This design was run with modified .lib files in place of the original ASAP7 PDK's. Gate delays, capacitances and power were changed (see the excerpt below), so these are not the results of the original ASAP7. The PDK's .lef, .gds and wire RC files are unchanged.

--- src/rtl/shake_arbiter_if.sv ---
// rtl/shake_arbiter_if.sv - requester-side and SHAKE-core-side handshake bundle for shake_arbiter
interface shake_arbiter_if #(
  parameter int W       = 64,
  parameter int NUM_REQ = 2
);
  logic [NUM_REQ-1:0]   req_valid_in;
  logic [NUM_REQ*W-1:0] req_data_in;
  logic [NUM_REQ-1:0]   req_ready_out;
  logic [NUM_REQ-1:0]   req_valid_out;
  logic [W-1:0]         req_data_out;
  logic [NUM_REQ-1:0]   req_ready_in;

  logic                 core_valid_in;
  logic [W-1:0]         core_data_in;
  logic                 core_ready_out;
  logic                 core_valid_out;
  logic [W-1:0]         core_data_out;
  logic                 core_ready_in;

  // Arbiter view: consumes requester words and core digests, drives the rest.
  modport slave (
    input  req_valid_in,
    input  req_data_in,
    output req_ready_out,
    output req_valid_out,
    output req_data_out,
    input  req_ready_in,
    output core_valid_in,
    output core_data_in,
    input  core_ready_out,
    input  core_valid_out,
    input  core_data_out,
    output core_ready_in
  );

  modport master (
    output req_valid_in,
    output req_data_in,
    input  req_ready_out,
    input  req_valid_out,
    input  req_data_out,
    output req_ready_in,
    input  core_valid_in,
    input  core_data_in,
    output core_ready_out,
    output core_valid_out,
    output core_data_out,
    input  core_ready_in
  );
endinterface

--- src/rtl/shake_arbiter.sv ---
// rtl/shake_arbiter.sv - round-robin arbiter sharing one SHAKE core among NUM_REQ requesters
module shake_arbiter #(
  parameter int W       = 64,
  parameter int NUM_REQ = 2
) (
  input  logic            clk,
  input  logic            rst,
  shake_arbiter_if.slave  bus,
  output logic [1:0]      grant_idx,
  output logic            busy
);

  typedef enum logic [1:0] {
    IDLE    = 2'd0,
    HEADER  = 2'd1,
    ABSORB  = 2'd2,
    SQUEEZE = 2'd3
  } state_t;

  state_t      state_q, state_d;
  logic [1:0]  grant_q, grant_d;
  logic [1:0]  rr_q, rr_d;
  logic [28:0] in_cnt_q, in_cnt_d;
  logic [29:0] out_cnt_q, out_cnt_d;
  logic        armed_q;

  logic         own_valid;
  logic         own_ready_in;
  logic [W-1:0] own_word;

  logic         win_found;
  logic [1:0]   win_idx;
  logic [1:0]   rr_next;
  logic         msg_done;

  logic [28:0]  in_w;
  logic [29:0]  out_w;

  logic [NUM_REQ-1:0] ready_vec;
  logic [NUM_REQ-1:0] valid_vec;
  logic [W-1:0]       dig_word;
  logic               fwd_valid;
  logic [W-1:0]       fwd_word;
  logic               dig_accept;
  logic               xfer_in;
  logic               xfer_out;

  // Owner-side view of the requester bundle.
  always_comb begin
    own_valid    = 1'b0;
    own_ready_in = 1'b0;
    own_word     = '0;
    for (int i = 0; i < NUM_REQ; i++) begin
      if (grant_q == 2'(i)) begin
        own_valid    = bus.req_valid_in[i];
        own_ready_in = bus.req_ready_in[i];
        own_word     = bus.req_data_in[i*W +: W];
      end
    end
  end

  // First valid requester at or after rr_q, scanning in rotation order.
  always_comb begin
    win_found = 1'b0;
    win_idx   = 2'd0;
    for (int k = 0; k < NUM_REQ; k++) begin
      for (int j = 0; j < NUM_REQ; j++) begin
        if (!win_found && bus.req_valid_in[j] &&
            (j == ((int'(rr_q) + k) % NUM_REQ))) begin
          win_found = 1'b1;
          win_idx   = 2'(j);
        end
      end
    end
  end

  // Byte lengths rounded up to 64-bit words; widths chosen so the +1 cannot wrap.
  assign in_w  = {3'b000, own_word[60:35]} + {28'd0, |own_word[34:32]};
  assign out_w = {1'b0, own_word[31:3]}   + {29'd0, |own_word[2:0]};

  assign rr_next = (grant_q == 2'(NUM_REQ - 1)) ? 2'd0 : grant_q + 2'd1;

  always_comb begin
    ready_vec  = '0;
    valid_vec  = '0;
    dig_word   = '0;
    fwd_valid  = 1'b0;
    fwd_word   = '0;
    dig_accept = 1'b0;
    case (state_q)
      HEADER, ABSORB: begin
        fwd_valid = own_valid;
        fwd_word  = own_valid ? own_word : '0;
        for (int i = 0; i < NUM_REQ; i++) begin
          if (grant_q == 2'(i)) ready_vec[i] = bus.core_ready_out;
        end
      end
      SQUEEZE: begin
        dig_accept = own_ready_in;
        dig_word   = bus.core_data_out;
        for (int i = 0; i < NUM_REQ; i++) begin
          if (grant_q == 2'(i)) valid_vec[i] = bus.core_valid_out;
        end
      end
      default: ;
    endcase
  end

  assign xfer_in  = fwd_valid && bus.core_ready_out;
  assign xfer_out = bus.core_valid_out && dig_accept;

  assign bus.req_ready_out = ready_vec;
  assign bus.req_valid_out = valid_vec;
  assign bus.req_data_out  = dig_word;
  assign bus.core_valid_in = fwd_valid;
  assign bus.core_data_in  = fwd_word;
  assign bus.core_ready_in = dig_accept;

  always_comb begin
    state_d   = state_q;
    grant_d   = grant_q;
    rr_d      = rr_q;
    in_cnt_d  = in_cnt_q;
    out_cnt_d = out_cnt_q;
    msg_done  = 1'b0;
    case (state_q)
      IDLE: begin
        if (armed_q && win_found) begin
          state_d = HEADER;
          grant_d = win_idx;
        end
      end
      HEADER: begin
        if (xfer_in) begin
          in_cnt_d  = in_w;
          out_cnt_d = out_w;
          if (in_w != '0)       state_d  = ABSORB;
          else if (out_w != '0) state_d  = SQUEEZE;
          else                  msg_done = 1'b1;
        end
      end
      ABSORB: begin
        if (xfer_in) begin
          in_cnt_d = in_cnt_q - 29'd1;
          if (in_cnt_q == 29'd1) begin
            if (out_cnt_q != '0) state_d  = SQUEEZE;
            else                 msg_done = 1'b1;
          end
        end
      end
      SQUEEZE: begin
        if (xfer_out) begin
          out_cnt_d = out_cnt_q - 30'd1;
          if (out_cnt_q == 30'd1) msg_done = 1'b1;
        end
      end
      default: state_d = IDLE;
    endcase
    if (msg_done) begin
      state_d = IDLE;
      rr_d    = rr_next;
    end
  end

  // armed_q holds off the first grant until one full clock after reset release.
  always_ff @(posedge clk or negedge rst) begin
    if (!rst) begin
      state_q   <= IDLE;
      grant_q   <= 2'd0;
      rr_q      <= 2'd0;
      in_cnt_q  <= '0;
      out_cnt_q <= '0;
      armed_q   <= 1'b0;
    end else begin
      state_q   <= state_d;
      grant_q   <= grant_d;
      rr_q      <= rr_d;
      in_cnt_q  <= in_cnt_d;
      out_cnt_q <= out_cnt_d;
      armed_q   <= 1'b1;
    end
  end

  assign grant_idx = grant_q;
  assign busy      = (state_q != IDLE);

endmodule

--- src/flat_wrapper.sv ---
// flat-port wrapper written by rule: the top's interface ports become plain ports
module shake_arbiter_flat 
#(
  parameter int W       = 64,
  parameter int NUM_REQ = 2
)
  (clk, rst, grant_idx, busy, bus_req_valid_in, bus_req_data_in, bus_req_ready_out, bus_req_valid_out, bus_req_data_out, bus_req_ready_in, bus_core_valid_in, bus_core_data_in, bus_core_ready_out, bus_core_valid_out, bus_core_data_out, bus_core_ready_in);
  shake_arbiter_if #(.W(W), .NUM_REQ(NUM_REQ)) bus_i ();
  input  logic clk;
  input  logic rst;
  output logic [1:0] grant_idx;
  output logic busy;
  input wire logic [$bits(bus_i.req_valid_in)-1:0] bus_req_valid_in;
  input wire logic [$bits(bus_i.req_data_in)-1:0] bus_req_data_in;
  output wire logic [$bits(bus_i.req_ready_out)-1:0] bus_req_ready_out;
  output wire logic [$bits(bus_i.req_valid_out)-1:0] bus_req_valid_out;
  output wire logic [$bits(bus_i.req_data_out)-1:0] bus_req_data_out;
  input wire logic [$bits(bus_i.req_ready_in)-1:0] bus_req_ready_in;
  output wire logic [$bits(bus_i.core_valid_in)-1:0] bus_core_valid_in;
  output wire logic [$bits(bus_i.core_data_in)-1:0] bus_core_data_in;
  input wire logic [$bits(bus_i.core_ready_out)-1:0] bus_core_ready_out;
  input wire logic [$bits(bus_i.core_valid_out)-1:0] bus_core_valid_out;
  input wire logic [$bits(bus_i.core_data_out)-1:0] bus_core_data_out;
  output wire logic [$bits(bus_i.core_ready_in)-1:0] bus_core_ready_in;
  assign bus_i.req_valid_in = bus_req_valid_in;
  assign bus_i.req_data_in = bus_req_data_in;
  assign bus_req_ready_out = bus_i.req_ready_out;
  assign bus_req_valid_out = bus_i.req_valid_out;
  assign bus_req_data_out = bus_i.req_data_out;
  assign bus_i.req_ready_in = bus_req_ready_in;
  assign bus_core_valid_in = bus_i.core_valid_in;
  assign bus_core_data_in = bus_i.core_data_in;
  assign bus_i.core_ready_out = bus_core_ready_out;
  assign bus_i.core_valid_out = bus_core_valid_out;
  assign bus_i.core_data_out = bus_core_data_out;
  assign bus_core_ready_in = bus_i.core_ready_in;
  shake_arbiter #(.W(W), .NUM_REQ(NUM_REQ)) u_core (.clk(clk), .rst(rst), .bus(bus_i), .grant_idx(grant_idx), .busy(busy));
endmodule
--- config.mk ---
export PLATFORM = asap7
export DESIGN_NAME = shake_arbiter_flat
export DESIGN_NICKNAME = d
export VERILOG_FILES = /design/src/rtl/shake_arbiter_if.sv /design/src/rtl/shake_arbiter.sv /design/src/flat_wrapper.sv
export SDC_FILE = /design/constraint.sdc
export NUM_CORES = 1
export LEC_CHECK = 0
export ABC_AREA = 1
export BC_NLDM_LIB_FILES = /design/modified/asap7sc7p5t_AO_RVT_FF_nldm_211120.lib /design/modified/asap7sc7p5t_INVBUF_RVT_FF_nldm_220122.lib /design/modified/asap7sc7p5t_OA_RVT_FF_nldm_211120.lib /design/modified/asap7sc7p5t_SIMPLE_RVT_FF_nldm_211120.lib /design/modified/asap7sc7p5t_SEQ_RVT_FF_nldm_220123.lib
export BUFFER_PORTS_ARGS = -buffer_cell BUFx2_ASAP7_75t_R
export CAP_MARGIN = 20
export CORE_UTILIZATION = 43
export CORNER = BC
export CTS_BUF_LIST = BUFx8_ASAP7_75t_R BUFx16f_ASAP7_75t_R
export CTS_CLUSTER_SIZE = 30
export DETAILED_ROUTE_END_ITERATION = 16
export PLACE_DENSITY = 0.82
export SYNTH_ARGS = -nofsm -noshare
export SYNTH_HDL_FRONTEND = slang
export SYNTH_SLANG_ARGS = --single-unit
--- constraint.sdc ---
# times in ps, capacitances in fF
create_clock -name clk -period 460 [get_ports clk]
set_input_delay 138 -clock clk [delete_from_list [all_inputs] [get_ports clk]]
set_output_delay 138 -clock clk [all_outputs]
set_load 0.5 [all_outputs]
--- asap7_excerpts/config.mk ---
# From asap7/config.mk (excerpt)
# A value set with ?= is a default, which the design's own settings replace.
export DONT_USE_CELLS          = *x1p*_ASAP7* *xp*_ASAP7*
export DONT_USE_CELLS          += SDF* ICG*
export IO_PLACER_H             ?= M4
export IO_PLACER_V             ?= M5
export PLACE_DENSITY ?= 0.60
export MIN_ROUTING_LAYER       ?= M2
export MIN_CLK_ROUTING_LAYER   ?= M4
export MAX_ROUTING_LAYER       ?= M7
--- asap7_excerpts/tech.lef ---
# From asap7/lef/asap7_tech_1x_201209.lef (excerpt)
LAYER M1
  TYPE ROUTING ;
  DIRECTION VERTICAL ;
  PITCH 0.036 ;
  WIDTH 0.018 ;
END M1
LAYER M2
  TYPE ROUTING ;
  DIRECTION HORIZONTAL ;
  WIDTH 0.018 ;
  PITCH 0.045 0.036 ;
END M2
LAYER M3
  TYPE ROUTING ;
  DIRECTION VERTICAL ;
  PITCH 0.036 ;
  WIDTH 0.018 ;
END M3
LAYER M4
  TYPE ROUTING ;
  DIRECTION HORIZONTAL ;
  PITCH 0.048 ;
  WIDTH 0.024 ;
END M4
LAYER M5
  TYPE ROUTING ;
  DIRECTION VERTICAL ;
  PITCH 0.048 ;
  WIDTH 0.024 ;
END M5
LAYER M6
  TYPE ROUTING ;
  DIRECTION HORIZONTAL ;
  PITCH 0.064 ;
  WIDTH 0.032 ;
END M6
LAYER M7
  TYPE ROUTING ;
  DIRECTION VERTICAL ;
  PITCH 0.064 ;
  WIDTH 0.032 ;
  TYPE ROUTING ;
  DIRECTION VERTICAL ;
END M7
# From asap7/lef/asap7sc7p5t_28_R_1x_220121a.lef (excerpt)
SITE asap7sc7p5t
  CLASS CORE ;
  SIZE 0.054 BY 0.270 ;
END asap7sc7p5t
--- asap7_excerpts/setRC.tcl ---
# From asap7/setRC.tcl (excerpt)
# Resistance in kohm and capacitance in fF, per um of wire. Final timing uses extracted values instead.
set_layer_rc -layer M2 -resistance 4.62311E-02 -capacitance 1.84542E-01
set_layer_rc -layer M3 -resistance 3.63251E-02 -capacitance 1.53955E-01
set_layer_rc -layer M4 -resistance 2.03083E-02 -capacitance 1.89434E-01
set_layer_rc -layer M5 -resistance 1.93005E-02 -capacitance 1.71593E-01
set_layer_rc -layer M6 -resistance 1.18619E-02 -capacitance 1.76146E-01
set_layer_rc -layer M7 -resistance 1.25311E-02 -capacitance 1.47030E-01
set_wire_rc -signal -resistance 3.23151E-02 -capacitance 1.73323E-01
set_wire_rc -clock -resistance 5.13971E-02 -capacitance 1.44549E-01
--- asap7_excerpts/modified/cells.lib ---
/* modified .lib (not the original values) */
/* An excerpt, not the whole library; the values are the modified ones that the flow read. It holds,
   for a selection of cell families, the type with the most total area after synthesis. It also
   covers part of the worst setup path after layout. Some of that path's arcs have their delay
   table, with only the index points near the path's slews and loads. Where several tables fit an
   arc's edges, the slowest sets its delay; tables that set no delay on this path are left out. The
   other tables are samples, cut to their first index points. All files have the units and
   conditions of the first. Other cells, attributes and tables are omitted. */
/* /design/modified/asap7sc7p5t_AO_RVT_FF_nldm_211120.lib (modified) */
library (asap7sc7p5t_AO_RVT_FF_nldm_211120) {
  delay_model : table_lookup;
  capacitive_load_unit (1,ff);
  leakage_power_unit : "1pW";
  time_unit : "1ps";
  voltage_unit : "1V";
  nom_voltage : 0.77;
  lu_table_template (delay_template_7x7_x1) {
    variable_1 : input_net_transition;
    variable_2 : total_output_net_capacitance;
  }
  cell (AO21x1_ASAP7_75t_R) {
    area : 0.08748;
    leakage_power () {
      value : 146.807;
    }
    pin (Y) {
      direction : output;
      function : "(A1 * A2) + (B)";
    }
    pin (A1) {
      direction : input;
      capacitance : 0.954812;
    }
    pin (A2) {
      direction : input;
      capacitance : 0.976626;
    }
    pin (B) {
      direction : input;
      capacitance : 0.977073;
    }
  }
  cell (AOI21x1_ASAP7_75t_R) {
    area : 0.11664;
    pin (Y) {
      direction : output;
      function : "(!A1 * !B) + (!A2 * !B)";
      timing () {
        related_pin : "B";
        timing_sense : negative_unate;
        timing_type : combinational;
        when : "(A1 * !A2)";
        cell_fall (delay_template_7x7_x1) {
          index_1 ("5, 10, 20");
          index_2 ("0.72, 1.44, 2.88");
          values ( \
            "4.05827, 5.11255, 7.21333", \
            "5.06114, 6.3352, 8.41643", \
            "6.37806, 8.02893, 10.6596" \
          );
        }
      }
    }
    pin (A1) {
      direction : input;
      capacitance : 1.90928;
    }
    pin (A2) {
      direction : input;
      capacitance : 1.67825;
    }
    pin (B) {
      direction : input;
      capacitance : 1.91209;
    }
  }
}
/* /design/modified/asap7sc7p5t_INVBUF_RVT_FF_nldm_220122.lib (modified) */
library (asap7sc7p5t_INVBUF_RVT_FF_nldm_211120) {
  lu_table_template (delay_template_7x7_x1) {
    variable_1 : input_net_transition;
    variable_2 : total_output_net_capacitance;
  }
  cell (BUFx2_ASAP7_75t_R) {
    area : 0.0729;
    leakage_power () {
      value : 193.962;
    }
    pin (Y) {
      direction : output;
      function : "A";
    }
    pin (A) {
      direction : input;
      capacitance : 0.623205;
    }
  }
  cell (BUFx3_ASAP7_75t_R) {
    area : 0.08748;
    pin (Y) {
      direction : output;
      function : "A";
      timing () {
        related_pin : "A";
        timing_sense : positive_unate;
        timing_type : combinational;
        cell_fall (delay_template_7x7_x1) {
          index_1 ("5, 10, 20");
          index_2 ("23.04, 46.08, 92.16");
          values ( \
            "20.3519, 32.3428, 56.2614", \
            "21.4399, 33.4362, 57.3513", \
            "23.511, 35.4946, 59.4193" \
          );
        }
      }
    }
    pin (A) {
      direction : input;
      capacitance : 0.748994;
    }
  }
  cell (INVx1_ASAP7_75t_R) {
    area : 0.04374;
    leakage_power () {
      value : 44.6842;
    }
    pin (Y) {
      direction : output;
      function : "!A";
      timing () {
        related_pin : "A";
        timing_sense : negative_unate;
        timing_type : combinational;
        cell_rise (delay_template_7x7_x1) {
          index_1 ("5, 10");
          index_2 ("1.44, 2.88, 5.76");
          values ( \
            "6.96343, 10.7198, 18.1288", \
            "8.59696, 12.3364, 19.784" \
          );
        }
      }
    }
    pin (A) {
      direction : input;
      capacitance : 0.813622;
    }
  }
}
/* /design/modified/asap7sc7p5t_OA_RVT_FF_nldm_211120.lib (modified) */
library (asap7sc7p5t_OA_RVT_FF_nldm_211120) {
  lu_table_template (delay_template_7x7_x1) {
    variable_1 : input_net_transition;
    variable_2 : total_output_net_capacitance;
  }
  power_lut_template (power_template_7x7_x1) {
    variable_1 : input_transition_time;
    variable_2 : total_output_net_capacitance;
  }
  cell (OA21x2_ASAP7_75t_R) {
    area : 0.10206;
    pin (Y) {
      direction : output;
      function : "(A1 * B) + (A2 * B)";
      timing () {
        related_pin : "A2";
        timing_sense : positive_unate;
        timing_type : combinational;
        cell_rise (delay_template_7x7_x1) {
          index_1 ("10, 20, 40");
          index_2 ("2.88, 5.76");
          values ( \
            "13.5834, 16.6834", \
            "15.5144, 18.6157", \
            "18.2094, 21.3594" \
          );
        }
      }
    }
    pin (A1) {
      direction : input;
      capacitance : 0.624541;
    }
    pin (A2) {
      direction : input;
      capacitance : 0.654975;
    }
    pin (B) {
      direction : input;
      capacitance : 0.642684;
    }
  }
  cell (OAI21x1_ASAP7_75t_R) {
    area : 0.11664;
    leakage_power () {
      value : 186.812;
    }
    pin (Y) {
      direction : output;
      function : "(!A1 * !A2) + (!B)";
      internal_power () {
        related_pin : "B";
        when : "(!A1 * A2)";
        rise_power (power_template_7x7_x1) {
          index_1 ("5, 10, 20");
          index_2 ("0.72, 1.44, 2.88");
          values ( \
            "0.430398, 0.43872, 0.450295", \
            "0.420427, 0.425449, 0.43606", \
            "0.420546, 0.424357, 0.428328" \
          );
        }
      }
    }
    pin (A1) {
      direction : input;
      capacitance : 1.2516;
    }
    pin (A2) {
      direction : input;
      capacitance : 1.08971;
    }
    pin (B) {
      direction : input;
      capacitance : 1.39268;
    }
  }
}
/* /design/modified/asap7sc7p5t_SIMPLE_RVT_FF_nldm_211120.lib (modified) */
library (asap7sc7p5t_SIMPLE_RVT_FF_nldm_250407) {
  lu_table_template (delay_template_7x7) {
    variable_1 : input_net_transition;
    variable_2 : total_output_net_capacitance;
  }
  power_lut_template (power_template_7x7) {
    variable_1 : input_transition_time;
    variable_2 : total_output_net_capacitance;
  }
  cell (AND2x2_ASAP7_75t_R) {
    area : 0.08748;
    cell_leakage_power : 137.998;
    leakage_power () {
      value : 137.998;
    }
    pin (Y) {
      direction : output;
      function : "(A * B)";
      timing () {
        related_pin : "A";
        timing_sense : positive_unate;
        timing_type : combinational;
        cell_fall (delay_template_7x7) {
          index_1 ("80, 160");
          index_2 ("1.44, 2.88");
          values ( \
            "29.6114, 31.9353", \
            "39.4058, 41.9918" \
          );
        }
      }
      internal_power () {
        related_pin : "B";
        rise_power (power_template_7x7) {
          index_1 ("5, 10");
          index_2 ("1.44, 2.88");
          values ( \
            "0.664095, 0.686272", \
            "0.654053, 0.673438" \
          );
        }
      }
    }
    pin (A) {
      direction : input;
      capacitance : 0.848291;
    }
    pin (B) {
      direction : input;
      capacitance : 0.865517;
    }
  }
  cell (NAND2x1_ASAP7_75t_R) {
    area : 0.08748;
    cell_leakage_power : 179.636;
    leakage_power () {
      value : 179.636;
    }
    pin (Y) {
      direction : output;
      function : "(!A) + (!B)";
      timing () {
        related_pin : "A";
        timing_sense : negative_unate;
        timing_type : combinational;
        cell_rise (delay_template_7x7) {
          index_1 ("5, 10");
          index_2 ("0.72, 1.44");
          values ( \
            "7.057, 8.87905", \
            "8.54852, 10.3815" \
          );
        }
      }
    }
    pin (A) {
      direction : input;
      capacitance : 1.66163;
    }
    pin (B) {
      direction : input;
      capacitance : 1.66405;
    }
  }
  cell (NOR2x1_ASAP7_75t_R) {
    area : 0.08748;
    cell_leakage_power : 56.8824;
    leakage_power () {
      value : 56.8824;
    }
    pin (Y) {
      direction : output;
      function : "(!A * !B)";
      timing () {
        related_pin : "A";
        timing_sense : negative_unate;
        timing_type : combinational;
        cell_rise (delay_template_7x7) {
          index_1 ("5, 10");
          index_2 ("0.72, 1.44");
          values ( \
            "6.17799, 7.89804", \
            "7.28769, 9.06264" \
          );
        }
      }
    }
    pin (A) {
      direction : input;
      capacitance : 1.67774;
    }
    pin (B) {
      direction : input;
      capacitance : 1.70045;
    }
  }
  cell (OR2x2_ASAP7_75t_R) {
    area : 0.08748;
    cell_leakage_power : 170.878;
    leakage_power () {
      value : 170.878;
    }
    pin (Y) {
      direction : output;
      function : "(A) + (B)";
      timing () {
        related_pin : "A";
        timing_sense : positive_unate;
        timing_type : combinational;
        cell_rise (delay_template_7x7) {
          index_1 ("5, 10, 20");
          index_2 ("1.44, 2.88, 5.76");
          values ( \
            "8.42738, 9.81701, 12.2667", \
            "9.3482, 10.7342, 13.1885", \
            "11.0837, 12.4696, 14.9174" \
          );
        }
      }
    }
    pin (A) {
      direction : input;
      capacitance : 0.648754;
    }
    pin (B) {
      direction : input;
      capacitance : 0.646407;
    }
  }
  cell (TIEHIx1_ASAP7_75t_R) {
    area : 0.04374;
    cell_leakage_power : 1.04646;
    leakage_power () {
      value : 1.04646;
    }
    pin (H) {
      direction : output;
      function : "1";
    }
  }
  cell (XOR2x2_ASAP7_75t_R) {
    area : 0.16038;
    cell_leakage_power : 317.017;
    leakage_power () {
      value : 317.017;
    }
    pin (Y) {
      direction : output;
      function : "(A * !B) + (!A * B)";
      timing () {
        related_pin : "A";
        timing_sense : non_unate;
        timing_type : combinational;
        cell_rise (delay_template_7x7) {
          index_1 ("5, 10, 20");
          index_2 ("1.44, 2.88");
          values ( \
            "23.4709, 26.0977", \
            "24.9618, 27.5928", \
            "27.5547, 30.1879" \
          );
        }
      }
    }
    pin (A) {
      direction : input;
      capacitance : 1.13524;
    }
    pin (B) {
      direction : input;
      capacitance : 1.23318;
    }
  }
}
/* /design/modified/asap7sc7p5t_SEQ_RVT_FF_nldm_220123.lib (modified) */
library (asap7sc7p5t_SEQ_RVT_FF_nldm_220123) {
  lu_table_template (delay_template_7x7) {
    variable_1 : input_net_transition;
    variable_2 : total_output_net_capacitance;
  }
  power_lut_template (passive_power_template_7x1) {
    variable_1 : input_transition_time;
  }
  cell (DFFASRHQNx1_ASAP7_75t_R) {
    area : 0.37908;
    leakage_power () {
      value : 270.753;
    }
    pin (QN) {
      direction : output;
      function : "IQN";
      timing () {
        related_pin : "CLK";
        timing_sense : non_unate;
        timing_type : rising_edge;
        cell_rise (delay_template_7x7) {
          index_1 ("5, 10");
          index_2 ("0.72, 1.44");
          values ( \
            "30.6634, 33.5949", \
            "31.921, 34.8608" \
          );
        }
      }
    }
    pin (CLK) {
      direction : input;
      capacitance : 0.669192;
      internal_power () {
        when : "(!D * !RESETN * !SETN * !QN)";
        rise_power (passive_power_template_7x1) {
          index_1 ("5, 10, 20");
          values ( \
            "0.20739, 0.204389, 0.201483" \
          );
        }
      }
    }
    pin (D) {
      direction : input;
      capacitance : 0.829161;
    }
    pin (RESETN) {
      direction : input;
      capacitance : 1.06787;
    }
    pin (SETN) {
      direction : input;
      capacitance : 1.54873;
    }
    ff (IQN,IQNN) {
      clear : "!SETN";
      clocked_on : "CLK";
      next_state : "!D";
      preset : "!RESETN";
    }
  }
}
# results with the modified .lib
Yosys cells after proc, flatten, opt, wreduce, memory -nomap -nowiden --
Cells that the tools add are included. Widths: inputs -> output; s select.
Operators by class: $add $sub $neg 6, equal/unequal tests 16, mux-type cells 49, bitwise operators 1, reduce and logical (&&, ||, !) cells 31
Operator list (count):
- $mux 64 | 5
- $logic_not 32->1 | 2
- $mux 30 | 2
- $pmux 30 s2 | 1
- $reduce_bool 30->1 | 2
- $mux 29 | 2
- $pmux 29 s2 | 1
- $add 29x1->30 | 1
- $eq 30x1->1 const B | 1
- $sub 30x1->30 const B | 1
- $eq 29x1->1 const B | 1
- $reduce_bool 29->1 | 1
- $sub 29x1->29 const B | 1
- $add 26x1->27 | 1
- $mux 1 | 26
- $mux 2 | 10
- $ne 3x1->1 const B | 5
- $logic_and 1x1->1 | 10
- $reduce_and 7->1 | 1
- $ne 2x1->1 const B | 3
- $pmux 2 s3 | 1
- $reduce_and 3->1 | 2
- $reduce_bool 2->1 | 3
- $reduce_or 3->1 | 2
- 13 further kinds | 18
Storage, ports and cells: register bits 64, input bits 200

Longest topological paths before layout --
word-level depth 19, mapped depth 19, depth with buffers taken out 17

Least setup slack after synthesis --
OpenSTA, ideal clock, no wires.
path type in2out, from input port bus_req_valid_in[1], to output port bus_core_data_in[10], arrival 250.5 ps, path slack 71.5 ps, stages on the path 6, path through INVx1 -> OA21x2 -> AOI21x1 -> INVx1 -> BUFx2 -> NOR2x1
Between the ends: cells in the longest elaborated chain, start to end 3
RTL lines:
- from (decl) | RTL line flat_wrapper.sv:13 | input wire logic [$bits(bus_i.req_valid_in)-1:0] bus_req_valid_in;
- $mux 1 | RTL line shake_arbiter.sv:54 | if (grant_q == 2'(i)) begin
- $mux 64 | RTL line shake_arbiter.sv:93 | fwd_word = own_valid ? own_word : '0;
- $mux 64 | RTL line shake_arbiter.sv:90 | case (state_q)
- to (decl) | RTL line flat_wrapper.sv:20 | output wire logic [$bits(bus_i.core_data_in)-1:0] bus_core_data_in;
Every way passes these cells.

Final worst setup path --
from input port bus_req_valid_in[1], to output port bus_core_data_in[19]
The elaborated chain is that of the path after synthesis.

Use of the excerpt's cells after synthesis --
Instances and area:
- DFFASRHQNx1 | count 64, area 24.261 sq um
- OAI21x1 | count 112, area 13.064 sq um
- AND2x2 | count 112, area 9.798 sq um
- OR2x2 | count 104, area 9.098 sq um
- INVx1 | count 172, area 7.523 sq um
- NAND2x1 | count 84, area 7.348 sq um
- NOR2x1 | count 71, area 6.211 sq um
- AO21x1 | count 64, area 5.599 sq um
- OA21x2 | count 43, area 4.389 sq um
- XOR2x2 | count 23, area 3.689 sq um
- BUFx2 | count 33, area 2.406 sq um
- AOI21x1 | count 11, area 1.283 sq um
- BUFx3 | count 12, area 1.050 sq um
- TIEHIx1 | count 1, area 0.044 sq um
- types not in the excerpt (28) | count 252, area 29.466 sq um
- total | count 1158, area 125.228 sq um

Cell delays on the worst setup path of the routed design --
Loads are pin plus wire capacitance. Wire resistance can move a delay away from a plain table lookup.
Launch: path type in2out, input arrival 138.0 ps
Arc by arc:
- BUFx2 | timing arc A->Y, transitions fall->fall, wire delay to the input 0.0 ps, input transition 0.1 ps, output load 1.78 fF, arc delay 8.2 ps, output arrival 146.2 ps
- INVx1 | timing arc A->Y, transitions fall->rise, wire delay to the input 0.2 ps, input transition 5.4 ps, output load 1.91 fF, arc delay 8.2 ps, output arrival 154.6 ps
- OA21x2 | timing arc A2->Y, transitions rise->rise, wire delay to the input 0.3 ps, input transition 13.2 ps, output load 5.70 fF, arc delay 16.5 ps, output arrival 171.4 ps
- AOI21x1 | timing arc B->Y, transitions rise->fall, wire delay to the input 1.7 ps, input transition 17.3 ps, output load 2.54 fF, arc delay 9.4 ps, output arrival 182.4 ps
- BUFx3 | timing arc A->Y, transitions fall->fall, wire delay to the input 0.1 ps, input transition 17.0 ps, output load 38.70 fF, arc delay 21.0 ps, output arrival 203.6 ps
- AND2x2 | timing arc A->Y, transitions fall->fall, wire delay to the input 22.5 ps, input transition 82.6 ps, output load 0.83 fF, arc delay 28.9 ps, output arrival 255.0 ps
- BUFx2 | timing arc A->Y, transitions fall->fall, wire delay to the input 0.1 ps, input transition 7.6 ps, output load 0.66 fF, arc delay 8.7 ps, output arrival 263.8 ps
End of the path: arrival 263.9 ps, data required time 322.0 ps, path slack 58.1 ps

# results with the modified .lib
==> out/qor.csv <==
metric,value,unit
run status,"complete, no violations",
Crit path top cell by count,BUFx2,
maximum clock rate,2488,MHz
number of antenna-violating nets in the routed design,0,
amount of wire on M4 after detailed routing,628,um
first-pass GRT wire length,5551,um
number of port buffers,335,
gp weighted congestion,0.6353,
aggregate global-route resource usage,11.74,%
site row count,62,
Die H,19.07,um
count of endpoints failing setup in the final report,0,
Top Ports,337,
pin count of the biggest net entering global routing,55,
grt M3 use,23.62,%
worst clock skew on the final layout,2.768,ps
Yosys warnings,1,
TritonRoute pass-1 iters,6,
maxcap violations,0,
number of global-route vias before repair,10740,
worst path bufs/invs,4,
sequential fraction of the synthesis area,19.37,%
Starting Density,43.98,%
leakage power summed over all cells,176.4,nW
worst setup path class,input pin to output port,
required time at the worst-slack endpoint,322,ps
worst path cell trace,"BUFx2, INVx1, OA21x2, AOI21x1, BUFx3, AND2x2, BUFx2",
horizontal die dimension,19.07,um
maximum level of the CTS H-tree,3,
Worst Tran Pin Value,114.8,ps
total via count in the routed design,11910,
Slowest cell on crit path,AND2x2,
post-synthesis cell count,1158,
final setup TNS,0,ps
critical-path maximum fanout,34,
vias per cell,7.178,
TritonCTS clock tree,built,
nets@finish,1730,
post-route fraction of the period consumed by the critical path,87.37,%
cts-stage hold buffer count,0,
amount of wire on M3 after detailed routing,1704,um
busiest layer in global routing,M2,
leading post-synthesis cells by cell area,"DFFASRHQNx1 19%, OAI21x1 10%, AND2x2 7.8%, OR2x2 7.3%, OR4x1 6.8%",
total design power,2.432,mW
maximum buffer depth of the clock tree,2,
# diodes,0,
"Top FF cell, synth",DFFASRHQNx1,
most instantiated library cell after synthesis,INVx1,
clock-pin slew reported for the worst setup and hold paths after clock tree synthesis,9,ps
insertion delay of the later-clocked pin in the worst-skew pair,29,ps
"Largest stage delay, worst path",29,ps
M2 wire length,1189,um
final routed wire length divided by cell count,2.183,um
worst hold path type,register to register,
worst path arrival time,264,ps
Total Die Area,363.5,um2
RSZ-0062 raised after global routing,false,
per-instance average area after synthesis,0.1081,um2
number of flip-flops and latches in the synthesized netlist,64,
Clock Tree Root,BUFx8,
GRT M2 Usage,25.55,%
grt ovf,0,
Core Box Area,284.7,um2
portion of synthesized cell area occupied by the leading cell type,19.37,%
max-slew violation total from the final report,0,
ys async rst share,100.0,%
total standard cell area after synthesis,125.2,um2
M4 track demand over resource,5.727,%
number of buffers created by CTS,9,
# DRC,0,
number of DRC markers in iteration 0,304,
cell type group with the largest total delay on the critical path,buffers and inverters,
overall routed net length,3621,um
distinct cell type count of the synthesized netlist,42,
maximum resistive drop on vdd,0.004796,V
most frequent cells after synthesis,"172 x INVx1, 112 x AND2x2, 112 x OAI21x1",
hold violation total from the final report,0,
worst-case headroom to the max-slew limit,64.11,%
Cell Pwr Density,15590,nW/um2
final critical path time including I/O delays and setup,401.9,ps
post-cts resize count,0,
type of element launching the critical path,input pin,
Crit. End Element,output port,
"area leader, netlist",DFFASRHQNx1,
relative area change from synthesis to final layout,24.55,%
detailed placer's ending HPWL,2997,um
clock sink count,64,
share of post-route cells with drive strength above 1,44.43,%
post-CTS setup-driven buffer insertion count,0,
## where the power goes
part           internal, mW  switching (mW)
Sequential            0.210           0.129
Combinational         0.685            1.07
Clock                 0.225           0.113
Total                  1.12            1.31
## state kept, by name (all words and copies together), names as in the netlist
signal,cells
u_core.out_cnt_q,30
u_core.armed_q,1
u_core.in_cnt_q,29
u_core.grant_idx,1
u_core.rr_q,1
u_core.state_q,2
## stage by stage
stage / area (um2) / utilization (%) / hold slack [ps] / worst slack, ps / instances
detailed placement: 152.6 / 53.59 / 30.60 / 72.01 / 1643
global route: 156.0 / 54.78 / 31.52 / 60.87 / 1659
finish: 156.0 / 54.78 / 30.82 / 58.11 / 1659
floorplan: 128.0 / - / 29.52 / 71.49 / 1222
CTS: 156.0 / 54.78 / 30.70 / 71.62 / 1659
global placement: 152.3 / 53.48 / 30.31 / 73.81 / 1642
## per-layer routing
metal / share of wire (%) / vias to the layer above
M7: 0 / -
M4: 17 / 113
M5: 2.7 / 0
M1: - / 4593
M2: 33 / 6129
M3: 47 / 1073
M6: 0 / 0
## area by class of cell
cell class                 count  area (um2)
inverter                     180       8.179
sequential                    64       24.26
multi-input combinational    853       87.04
tie                           66       2.887
tap                          124       3.616
fill                        1445       128.8
timing repair buffer         356       26.61
clock buffer                  14       3.178
clock inverter                 2      0.2041
## worst reg2reg max path, delay by kind of cell (launching register included)
family,cells,stage delay (ps)
buffers and inverters,3,54
AND/OR/NAND/NOR,7,149
AO/OA/AOI/OAI,5,74
XOR/XNOR,1,24
flip-flops,1,62
## cell usage in the layout, fill, tap and decap left out, types with 29 or more instances in the layout
cell type,n
DFFASRHQNx1,64
INVx1,171
NAND2x1,84
OR2x2,104
AO21x1,64
AND2x2,112
OA21x2,43
OR5x1,29
NOR2x1,70
TIEHIx1,65
OR4x1,84
OAI21x1,112
BUFx2,335
## path summary, 6_finish.rpt
| kind | startpoint | slack (ps) | cells past startpoint | endpoint |
|---|---|---|---|---|
| max | bus_req_valid_in[1] | 58 | 7 | bus_core_data_in[19] |
| min | u_core.out_cnt_q[19]$_DFFE_PN0P_ | 31 | 1 | u_core.out_cnt_q[19]$_DFFE_PN0P_ |
| max reg2reg | u_core.grant_idx[0]$_DFFE_PN0P_ | 88 | 16 | u_core.rr_q[0]$_DFFE_PN0P_ |
| min reg2reg | u_core.out_cnt_q[19]$_DFFE_PN0P_ | 31 | 1 | u_core.out_cnt_q[19]$_DFFE_PN0P_ |
| max in group asynchronous | rst | 288 | 2 | u_core.out_cnt_q[1]$_DFFE_PN0P_ |
| min in group asynchronous | rst | 118 | 1 | u_core.grant_idx[0]$_DFFE_PN0P_ |
## logic make-up (layout without fill, tap and decap cells)
logic type / after synthesis / after routing / synth area share, %
flops: 64 / 64 / 19.37
xor+xnor: 26 / 26 / 3.341
compound gates: 296 / 296 / 27.01
other cells: 2 / 66 / 0.06986
buf+inv: 239 / 552 / 11.10
simple gates: 531 / 531 / 39.11
Note: power is estimated with default switching activity, not from simulation.
